<file path="config.mk">
export PLATFORM = ihp-sg13g2
export DESIGN_NAME = ring_monitor
export DESIGN_NICKNAME = d
export VERILOG_FILES = /design/src/rtl/ring_monitor.sv
export SDC_FILE = /design/constraint.sdc
export NUM_CORES = 1
export LEC_CHECK = 0
export BUFFER_PORTS_ARGS = -buffer_cell sg13g2_buf_2
export CORE_MARGIN = 17
export CORE_UTILIZATION = 30
export DETAILED_ROUTE_END_ITERATION = 8
export PLACE_DENSITY = 0.49
export SYNTH_ARGS = -nofsm -noshare
export SYNTH_HDL_FRONTEND = slang
export SYNTH_SLANG_ARGS = --single-unit
</file>
<file path="constraint.sdc">
create_clock -name CLK -period 1.03 [get_ports CLK]
set_input_delay 0.103 -clock CLK [delete_from_list [all_inputs] [get_ports CLK]]
set_output_delay 0.103 -clock CLK [all_outputs]
set_load 0.02 [all_outputs]
</file>
<file path="src/rtl/ring_monitor.sv">
// One-hot ring counter checker: confirms each enabled sample is one-hot and one step ahead
// of the last, decodes the hot index, counts laps and latches a sticky error on any break.
module ring_monitor #(
   parameter int unsigned N    = 3,
   parameter int unsigned LAPW = 8,
   localparam int unsigned IW  = (N > 1) ? $clog2(N) : 1
) (
   input  logic            CLK,
   input  logic            RESET,
   input  logic            CE,
   input  logic            CLR,
   input  logic [N-1:0]    I,
   output logic [IW-1:0]   IDX,
   output logic            VALID,
   output logic [LAPW-1:0] LAP,
   output logic            ERR
);

   typedef enum logic [1:0] {StAcq, StTrack, StFault} state_e;

   state_e          state_q, state_d;
   logic [N-1:0]    prev_q, prev_d;
   logic [IW-1:0]   idx_q, idx_d;
   logic            valid_q, valid_d;
   logic [LAPW-1:0] lap_q, lap_d;
   logic            err_q, err_d;

   logic            is_onehot;
   logic [IW-1:0]   hot_idx;
   logic [N-1:0]    prev_rot;
   logic [IW-1:0]   idx_inc;

   // Power-of-two test: exactly one bit set when nonzero and clearing the lowest set bit gives zero.
   assign is_onehot = (I != '0) && ((I & (I - N'(1))) == '0);
   assign prev_rot  = {prev_q[N-2:0], prev_q[N-1]};
   assign idx_inc   = (idx_q == IW'(N - 1)) ? '0 : idx_q + IW'(1);

   always_comb begin
      hot_idx = '0;
      for (int unsigned k = 0; k < N; k++) begin
         if (I[k]) hot_idx = IW'(k);
      end
   end

   always_comb begin
      state_d = state_q;
      prev_d  = prev_q;
      idx_d   = idx_q;
      valid_d = valid_q;
      lap_d   = lap_q;
      err_d   = err_q;
      if (CLR) begin
         state_d = StAcq;
         err_d   = 1'b0;
         lap_d   = '0;
         valid_d = 1'b0;
      end else if (CE) begin
         case (state_q)
            StAcq: begin
               if (is_onehot) begin
                  prev_d  = I;
                  idx_d   = hot_idx;
                  valid_d = 1'b1;
                  state_d = StTrack;
               end else begin
                  valid_d = 1'b0;
               end
            end
            StTrack: begin
               if (I == prev_rot) begin
                  prev_d = I;
                  idx_d  = idx_inc;
                  if (prev_q[N-1]) lap_d = lap_q + LAPW'(1);
               end else begin
                  err_d   = 1'b1;
                  valid_d = 1'b0;
                  state_d = StFault;
               end
            end
            StFault: begin
               valid_d = 1'b0;
               err_d   = 1'b1;
            end
            default: begin
               state_d = StAcq;
               valid_d = 1'b0;
            end
         endcase
      end
   end

   always_ff @(posedge CLK or posedge RESET) begin
      if (RESET) begin
         state_q <= StAcq;
         prev_q  <= '0;
         idx_q   <= '0;
         valid_q <= 1'b0;
         lap_q   <= '0;
         err_q   <= 1'b0;
      end else begin
         state_q <= state_d;
         prev_q  <= prev_d;
         idx_q   <= idx_d;
         valid_q <= valid_d;
         lap_q   <= lap_d;
         err_q   <= err_d;
      end
   end

   assign IDX   = idx_q;
   assign VALID = valid_q;
   assign LAP   = lap_q;
   assign ERR   = err_q;

endmodule
</file>
==> results of run 1 <==
worst max-delay path: cells and delay by family (launching register included):
| family | cells | cell delay (ns) |
|---|---|---|
| AO/OA/AOI/OAI | 1 | 0.18 |
| XOR/XNOR | 1 | 0.11 |
| flip-flops | 1 | 0.19 |
| multiplexers | 1 | 0.20 |
| AND/OR/NAND/NOR | 2 | 0.28 |
final timing paths:
kind / startpoint / to / slack, ns / cells past startpoint
worst max-delay path: prev_q[0] / prev_q[0] / -0.03 / 5
worst min-delay path: CLR / LAP[1] / 0.09 / 2
worst max register to register: prev_q[0] / prev_q[0] / -0.03 / 5
worst min register to register: ERR / ERR / 0.29 / 2
max in group asynchronous: RESET / prev_q[0] / 0.52 / 3
min in group asynchronous: RESET / LAP[0] / 0.19 / 2
Yosys cell counts:
master	number	area share
a21o_1	2	0.016
a21oi_1	5	0.028
a21oi_2	1	0.0090
a22oi_1	1	0.0067
and2_1	1	0.0056
and3_1	1	0.0079
and4_1	1	0.0090
buf_1	1	0.0045
buf_4	1	0.0090
dfrbpq_1	17	0.52
inv_1	3	0.010
mux2_1	5	0.056
nand2_1	6	0.027
nand2b_1	3	0.017
nand2b_2	1	0.0090
nand3_1	5	0.028
nand3b_1	1	0.0079
nand4_1	4	0.027
nor2_1	11	0.049
nor2_2	1	0.0067
nor3_1	2	0.011
nor3_2	1	0.010
o21ai_1	3	0.017
or2_1	1	0.0056
or3_1	1	0.0079
xnor2_1	1	0.0090
xor2_1	10	0.090
power groups by stage:
stage	Sequential, uW	Combinational [uW]	Clock (uW)
after global placement	1040	245	0
after CTS	1030	256	362
final	1030	278	349
after global routing	1040	303	394
after floorplan	1050	136	0
after detailed placement	1040	244	0
layer usage:
metal | GRT usage | wire (um) | vias up
Metal1 | - | - | 421
Metal2 | 0.0980 | 1620 | 347
Metal3 | 0.0688 | 1390 | 2
Metal4 | 0 | 7 | 0
Metal5 | 0 | 0 | -
per-stage QoR:
step / setup TNS, ns / hold WS, ns / power, uW / utilization / instance area, um^2
3_5_place_dp: -0.256 / 0.283 / 1280 / 0.386 / 1910
5_1_grt: -0.798 / 0.0888 / 1740 / 0.414 / 2060
3_3_place_gp: -0.228 / 0.275 / 1280 / 0.386 / 1910
4_1_cts: -0.00598 / 0.0892 / 1650 / 0.409 / 2030
6_report: -0.177 / 0.0894 / 1660 / 0.414 / 2060
2_1_floorplan: 0 / 0.156 / 1190 / - / 1610
registers in the layout, summed over array words and instances, names as in the netlist:
signal   count
IDX          2
prev_q       3
LAP          8
ERR          1
state_q      2
VALID        1
area by class of cell:
| cell class | instances | area, um^2 | share of cell area |
|---|---|---|---|
| repair buffers | 43 | 367 | 0.178 |
| inverters | 3 | 16.3 | 0.00794 |
| clock buffers | 5 | 72.6 | 0.0353 |
| multi-input cells | 68 | 749 | 0.364 |
| clock inverters | 3 | 16.3 | 0.00794 |
| flip-flops and latches | 17 | 836 | 0.407 |
cells by family (layout without fill, tap and decap cells):
group / Yosys count / after routing / synth area share
AO/OA/AOI/OAI: 12 / 12 / 0.0764
buffers and inverters: 5 / 54 / 0.0236
AND/OR/NAND/NOR: 40 / 40 / 0.229
flip-flops: 17 / 17 / 0.516
multiplexers: 5 / 5 / 0.0562
XOR/XNOR: 11 / 11 / 0.0989
what timing repair did:
action | in CTS | in global routing
endpoints found under the setup margin | 8 | 14
gates resized for setup | 2 | 3
setup buffers | 3 | 1
pin swaps | 3 | 4
==> results.sh, run 1 <==
export IMPL_worst_slew_pin_slew_ns=0.244
export IMPL_coreArea_um2=4960
export IMPL_maxCapViolCount=0
export IMPL_place_ws_ns=-0.0481
export IMPL_drv_fanout=0
export IMPL_path_clk_slew_ns=0.04
export IMPL_leakage_uw=0.188
export IMPL_cts_buffers=5
export IMPL_critPathRequiredTime_ns=1.10
export IMPL_p_clk_frac=0.210
export IMPL_max_slew_margin_rel=0.903
export IMPL_report_final_slew_viol_count=0
export IMPL_cts_sinks=17
export IMPL_combPwrFrac=0.167
export IMPL_clock_fmax_ghz=0.939
export IMPL_rows=18
export IMPL_synth_area_um2=1610
export IMPL_vias=770
export IMPL_fin_cells=139
export IMPL_drc=0
export IMPL_ys_seq_area_frac=0.516
export IMPL_overflow=0
export IMPL_finalSetupViolCount=8
export IMPL_yosysUniqueCellTypes=27
export IMPL_firstDrtPassIters=3
export IMPL_layout_worst_path_cycle_share=1.03
export IMPL_final_setup_skew_ns=0.00378
export IMPL_antenna_cells=0
export IMPL_synthesis_nets=97
export IMPL_ant_nets=0
export IMPL_p_int_uw=1330
export IMPL_wirelength_um=3020
export IMPL_arrival_ns=1.13
export IMPL_hp_class="in -> reg"
export IMPL_antenna_found_initial=0
export IMPL_first_global_vias=834
export IMPL_ios=19
export IMPL_p_sw_frac=0.200
export IMPL_cp_slowest_stage_delay_ns=0.20
export IMPL_numPortBuffers=18
export IMPL_die_area_um2=11500
export IMPL_h_tree_depth=2
export IMPL_place_inst=127
export IMPL_p_switching_uw=332
export IMPL_power_density_nw_per_um2=807
export IMPL_cp_max_fo=5
export IMPL_grt_max_degree=9
export IMPL_cp_slowest_cell="mux2_1"
export IMPL_critPathCaptureType="register"
export IMPL_ys_seq_elements=17
export IMPL_crit_path_cell_trace="xor2_1 -> nor3_2 -> nand3_1 -> a21oi_2 -> mux2_1"
export IMPL_clock_path_buffers=2
export IMPL_synth_warning_count=1
export IMPL_groute_usage_overall=0.0409
export IMPL_final_cell_mix="buf_2, buf_1, dfrbpq_1"
export IMPL_die_width_um=107
export IMPL_fin_crit_ns=1.06
export IMPL_dp_hpwl_um=2330
export IMPL_tap_cells=0
export IMPL_initial_core_util=0.325
export IMPL_hold_violations=0
export IMPL_grt_pass1_wl_um=4760
export IMPL_die_h_um=107
export IMPL_syn_inst=90
export IMPL_cts_tree="done"
export IMPL_cts_hold_buf=0
export IMPL_drive_above_1_share=0.245
export IMPL_fillCellCount=325
export IMPL_clk_latency_ns=0.19
export IMPL_critPathKind="reg -> reg"
export IMPL_startpoint_type="register"
export IMPL_area_delta_synth_final_pct=27.4
export IMPL_rsz0062_at_grt="true"
export IMPL_gp_congestion=0.454
export IMPL_setup_ws_ns=-0.0348
export IMPL_viasPerCell=5.54
export IMPL_detail_route_wl_per_cell_um=21.7
export IMPL_cts_root_buffer="buf_4"
export IMPL_nets=145
export IMPL_ir_drop_uv=3540
export IMPL_violations="setup timing"
export IMPL_drtIter0Drc=22
export IMPL_syn_avg_cell_area_um2=17.9
export IMPL_outcome="complete, but fails checks"
export IMPL_seqPwrFrac=0.622
(Power assumes the default switching activity.)
==> inputs of run 2 (changes only) <==
ABC_AREA = 1   (was default)
CORE_UTILIZATION = 46   (was 30)
PLACE_DENSITY = 0.72   (was 0.49)
==> results.sh, run 2 <==
export IMPL_initial_core_util=0.491
export IMPL_cp_slowest_cell="dfrbpq_2"
export IMPL_critPathRequiredTime_ns=1.10
export IMPL_numPortBuffers=18
export IMPL_h_tree_depth=2
export IMPL_ys_seq_area_frac=0.440
export IMPL_largest_reg_flops=8
export IMPL_leakage_uw=0.111
export IMPL_yosysMostFrequentCell="nand2_1"
export IMPL_die_width_um=98.2
export IMPL_synth_warning_count=1
export IMPL_grt_pass1_wl_um=5410
export IMPL_whs_ns=0.115
export IMPL_place_inst=164
export IMPL_cpLargestDelayFamily="simple AND/OR/NAND/NOR gates"
export IMPL_power_density_nw_per_um2=873
export IMPL_syn_inst=141
export IMPL_detail_route_wl_per_cell_um=19.1
export IMPL_maxCapViolCount=0
export IMPL_cp_slowest_stage_delay_ns=0.20
export IMPL_viasPerCell=5.71
export IMPL_drtIter0Drc=58
export IMPL_first_global_vias=941
export IMPL_yosysUniqueCellTypes=23
export IMPL_ios=19
export IMPL_syn_avg_cell_area_um2=13.4
export IMPL_clock_path_buffers=2
export IMPL_synth_area_um2=1890
export IMPL_cts_root_buffer="buf_2"
export IMPL_report_final_slew_viol_count=0
export IMPL_nets=186
export IMPL_cts_sinks=17
export IMPL_ys_seq_elements=17
export IMPL_rows=16
export IMPL_wirelength_um=3430
export IMPL_final_setup_skew_ns=0.00706
export IMPL_coreArea_um2=3860
export IMPL_startpoint_type="register"
export IMPL_p_sw_frac=0.276
export IMPL_fin_cells=180
export IMPL_final_cell_mix="nand2_1, buf_2, nand3_1"
export IMPL_fillCellCount=227
export IMPL_grt_max_degree=9
export IMPL_synth_commonest_cells="nand2_1, nand3_1, dfrbpq_1, inv_1, nor2_1"
export IMPL_synth_ff_type="dfrbpq_1"
export IMPL_drc=0
export IMPL_area_delta_synth_final_pct=16.9
export IMPL_fin_setup_tns_ns=0
export IMPL_multi_input_area_um2=927
export IMPL_critPathKind="reg -> reg"
export IMPL_seqCellArea_um2=838
export IMPL_antenna_found_initial=0
export IMPL_ir_drop_uv=10100
export IMPL_fin_crit_ns=0.984
export IMPL_hp_class="in -> reg"
export IMPL_final_util=0.573
export IMPL_dp_hpwl_um=2600
export IMPL_firstDrtPassIters=4
export IMPL_cp_max_fo=8
export IMPL_seqPwrFrac=0.596
export IMPL_crit_path_cell_trace="xnor2_1 -> nand2_1 -> nor2b_2 -> nand3_1 -> buf_4 -> buf_1 -> nand3_1 -> nand2_1"
export IMPL_die_h_um=98.2
export IMPL_ant_nets=0
export IMPL_tap_cells=0
export IMPL_yosysTopAreaCell="dfrbpq_1"
export IMPL_clk_latency_ns=0.19
export IMPL_combPwrFrac=0.271
export IMPL_finalSetupViolCount=0
export IMPL_critPathCaptureType="register"
export IMPL_arrival_ns=1.05
export IMPL_outcome="completed"
export IMPL_max_slew_margin_rel=0.907
export IMPL_final_common_cell="nand2_1"
export IMPL_hold_violations=0
export IMPL_clock_fmax_ghz=1.02
export IMPL_synthesis_nets=148
export IMPL_drv_fanout=0
export IMPL_p_int_uw=1400
export IMPL_synth_area_top_cells="dfrbpq_1, nand2_1, nand3_1"
export IMPL_rsz0062_at_grt="true"
export IMPL_p_switching_uw=532
export IMPL_overflow=0
export IMPL_groute_usage_overall=0.0517
export IMPL_layout_worst_path_cycle_share=0.956
export IMPL_path_clk_slew_ns=0.05
export IMPL_vias=1027
export IMPL_cts_tree="done"
export IMPL_antenna_cells=0
export IMPL_p_clk_frac=0.133
export IMPL_die_area_um2=9640
export IMPL_path_buf_inv=2
export IMPL_gp_congestion=0.470
export IMPL_drive_above_1_share=0.217
export IMPL_yosysTopAreaCellShare=0.440
export IMPL_cts_buffers=5
export IMPL_worst_slew_pin_slew_ns=0.234
-- run 2: worst paths after layout --
kind,from,to,slack [ns],cells after the start
max in group asynchronous,RESET,LAP[3],0.60,3
min in group asynchronous,RESET,LAP[5],0.13,2
worst min register to register,ERR,ERR,0.30,2
worst max-delay path,prev_q[0],LAP[7],0.05,8
worst max register to register,prev_q[0],LAP[7],0.05,8
worst min-delay path,I[0],prev_q[0],0.11,3
-- run 2: power by group through the flow --
stage	Clock (uW)	Sequential [uW]	Combinational (uW)
after CTS	262	1140	505
after detailed placement	0	1160	505
after floorplan	0	1180	334
after global routing	300	1160	584
final	257	1150	523
after global placement	0	1150	492
-- run 2: area by class of cell --
class                           count  area share
Inverter                           17      0.0475
Clock inverter                      3     0.00738
Timing Repair Buffer               33       0.127
Multi-Input combinational cell    105       0.419
Sequential cell                    17       0.379
Clock buffer                        5      0.0205
-- run 2: per-stage QoR --
stage          instance area (um^2)  worst slack (ns)  power, uW
2_1_floorplan                  1890             0.117       1510
3_3_place_gp                   2080            0.0699       1650
3_5_place_dp                   2080            0.0110       1660
4_1_cts                        2140            0.0344       1910
5_1_grt                        2210           -0.0333       2050
6_report                       2210            0.0455       1930
-- run 2: timing repair --
action / 4_1_cts / 5_1_grt
pin swaps: 0 / 7
resized for setup: 1 / 4
hold buffers: 0 / 0
setup buffers: 0 / 8
endpoints found under the hold margin: 0 / 0
setup endpoints to repair: 1 / 8
-- run 2: tightest hold or removal path, stage by stage --
cell	delay, ns
buf_2	0.08
nand3_1	0.05
nand2_1	0.05
-- run 2: cells by family (layout without fill, tap and decap cells) --
group	count (synthesis)	count (layout)	synth area share
AO/OA/AOI/OAI	11	11	0.0565
XOR/XNOR	4	4	0.0307
buffers and inverters	19	58	0.0709
flip-flops	17	17	0.440
AND/OR/NAND/NOR	90	90	0.402
-- run 2: per-layer routing --
metal   wire [um]  GRT usage
Metal2       1880      0.136
Metal3       1380     0.0766
Metal4        171    0.00207
Metal5          0          0
==> inputs of run 3 (changes only) <==
PLACE_DENSITY = 0.69   (was 0.72)
clock period = 1.2 ns   (was 1.03 ns; I/O delays follow)
==> results.sh, run 3 (synthesized netlist as in run 2, its figures left out) <==
export IMPL_outcome="completed"
export IMPL_r2r_end="LAP[7]"
export IMPL_grt_max_degree=9
export IMPL_arrival_ns=1.11
export IMPL_overflow=0
export IMPL_worst_slew_pin_slew_ns=0.168
export IMPL_hp_class="in -> reg"
export IMPL_cts_sinks=17
export IMPL_rsz0062_at_grt="false"
export IMPL_fin_setup_tns_ns=0
export IMPL_design_area_um2=2150
export IMPL_antenna_cells=0
export IMPL_power_density_nw_per_um2=756
export IMPL_cts_root_buffer="buf_2"
export IMPL_reg2regPathDepth=7
export IMPL_vias=954
export IMPL_largest_reg_flops=8
export IMPL_final_common_cell="nand2_1"
export IMPL_fillCellCount=232
export IMPL_critPathCapture="LAP[7]"
export IMPL_final_cell_mix="nand2_1, buf_2, nand3_1"
export IMPL_route_metal4_wl_um=24
export IMPL_wirelength_um=3270
export IMPL_drtIter0Drc=67
export IMPL_multi_input_area_um2=927
export IMPL_rr_startpoint="LAP[0]"
export IMPL_wl_metal2_um=1900
export IMPL_rows=16
export IMPL_die_area_um2=9640
export IMPL_layout_worst_path_cycle_share=0.860
export IMPL_numPortBuffers=18
export IMPL_die_h_um=98.2
export IMPL_viasPerCell=5.55
export IMPL_dp_hpwl_um=2520
export IMPL_max_slew_margin_rel=0.933
export IMPL_first_global_vias=904
export IMPL_drv_fanout=0
export IMPL_h_tree_depth=2
export IMPL_report_final_slew_viol_count=0
export IMPL_clk_latency_ns=0.19
export IMPL_drive_above_1_share=0.215
export IMPL_critPathCaptureType="register"
export IMPL_cts_resized=0
export IMPL_firstDrtPassIters=4
export IMPL_antenna_found_initial=0
export IMPL_hold_violations=0
export IMPL_tap_cells=0
export IMPL_maxCapViolCount=0
export IMPL_rrSetupSlack_ns=0.17
export IMPL_clock_path_buffers=2
export IMPL_cp_max_fo=6
export IMPL_ant_nets=0
export IMPL_coreArea_um2=3860
export IMPL_seqCellArea_um2=833
export IMPL_detail_route_wl_per_cell_um=19.0
export IMPL_ios=19
export IMPL_area_delta_synth_final_pct=13.6
export IMPL_critPathRequiredTime_ns=1.28
export IMPL_startpoint_type="register"
export IMPL_final_setup_skew_ns=0.00562
export IMPL_drc=0
export IMPL_ir_drop_uv=7680
export IMPL_cp_startpoint="LAP[0]"
export IMPL_path_clk_slew_ns=0.06
export IMPL_dpl_cell_area_um2=2070
export IMPL_finalSetupViolCount=0
export IMPL_cts_tree="done"
export IMPL_cts_buffers=5
export IMPL_leakage_uw=0.113
export IMPL_nets=178
export IMPL_critPathKind="reg -> reg"
export IMPL_clock_fmax_ghz=0.969
export IMPL_dr_wl_metal3_um=1340
export IMPL_groute_usage_overall=0.0520
export IMPL_die_width_um=98.2
export IMPL_grt_pass1_wl_um=5330
export IMPL_initial_core_util=0.491
export IMPL_fin_crit_ns=1.03
export IMPL_gp_congestion=0.457
[run 3: power breakdown]
part / internal, uW / switching [uW]
combinational: 162 / 265
clock: 90.0 / 129
sequential: 927 / 54.2
[run 3: worst min path at each step]
stage                       to  startpoint  depth (start not counted)  slack [ns]
finish               prev_q[0]        I[0]                          3        0.13
global route         prev_q[2]        I[2]                          3        0.12
CTS                  prev_q[2]        I[2]                          3        0.12
detailed placement         ERR         ERR                          2        0.28
global placement           ERR         ERR                          2        0.27
floorplan           state_q[1]         CLR                          1        0.17
[run 3: final cells by class]
| type | instances | share of cell area |
|---|---|---|
| inverter | 17 | 0.0489 |
| clock inverter | 3 | 0.00759 |
| timing repair buffer | 25 | 0.105 |
| sequential | 17 | 0.387 |
| clock buffer | 5 | 0.0211 |
| multi-input combinational | 105 | 0.431 |
[run 3: what timing repair did]
action	in CTS	in global routing
setup buffers	0	2
hold buffers	0	0
setup endpoints to repair	0	6
[run 3: worst max-delay path: stages (launching register included)]
cell and delay [ns]:
dfrbpq_1 0.24, nand3_1 0.16, nor2b_2 0.16, nand3_1 0.16, nand2_1 0.07, nand2_1 0.05
nand3_1 0.04, nand2_1 0.05
[run 3: per-layer routing]
layer,vias up,GRT usage,share of wire
Metal1,525,-,-
Metal2,419,0.140,0.58
Metal3,8,0.0750,0.41
Metal4,2,0.00103,0.0073
Metal5,-,0,0.00092
[run 3: metrics by stage]
step / total power, uW / utilization / hold WS, ns / setup WS [ns] / instances
6_report: 1630 / 0.557 / 0.128 / 0.168 / 172
5_1_grt: 1730 / 0.557 / 0.116 / 0.106 / 172
4_1_cts: 1630 / 0.552 / 0.124 / 0.106 / 170
3_5_place_dp: 1420 / 0.536 / 0.281 / 0.129 / 162
3_3_place_gp: 1410 / 0.536 / 0.275 / 0.160 / 162
2_1_floorplan: 1300 / - / 0.173 / 0.287 / 141
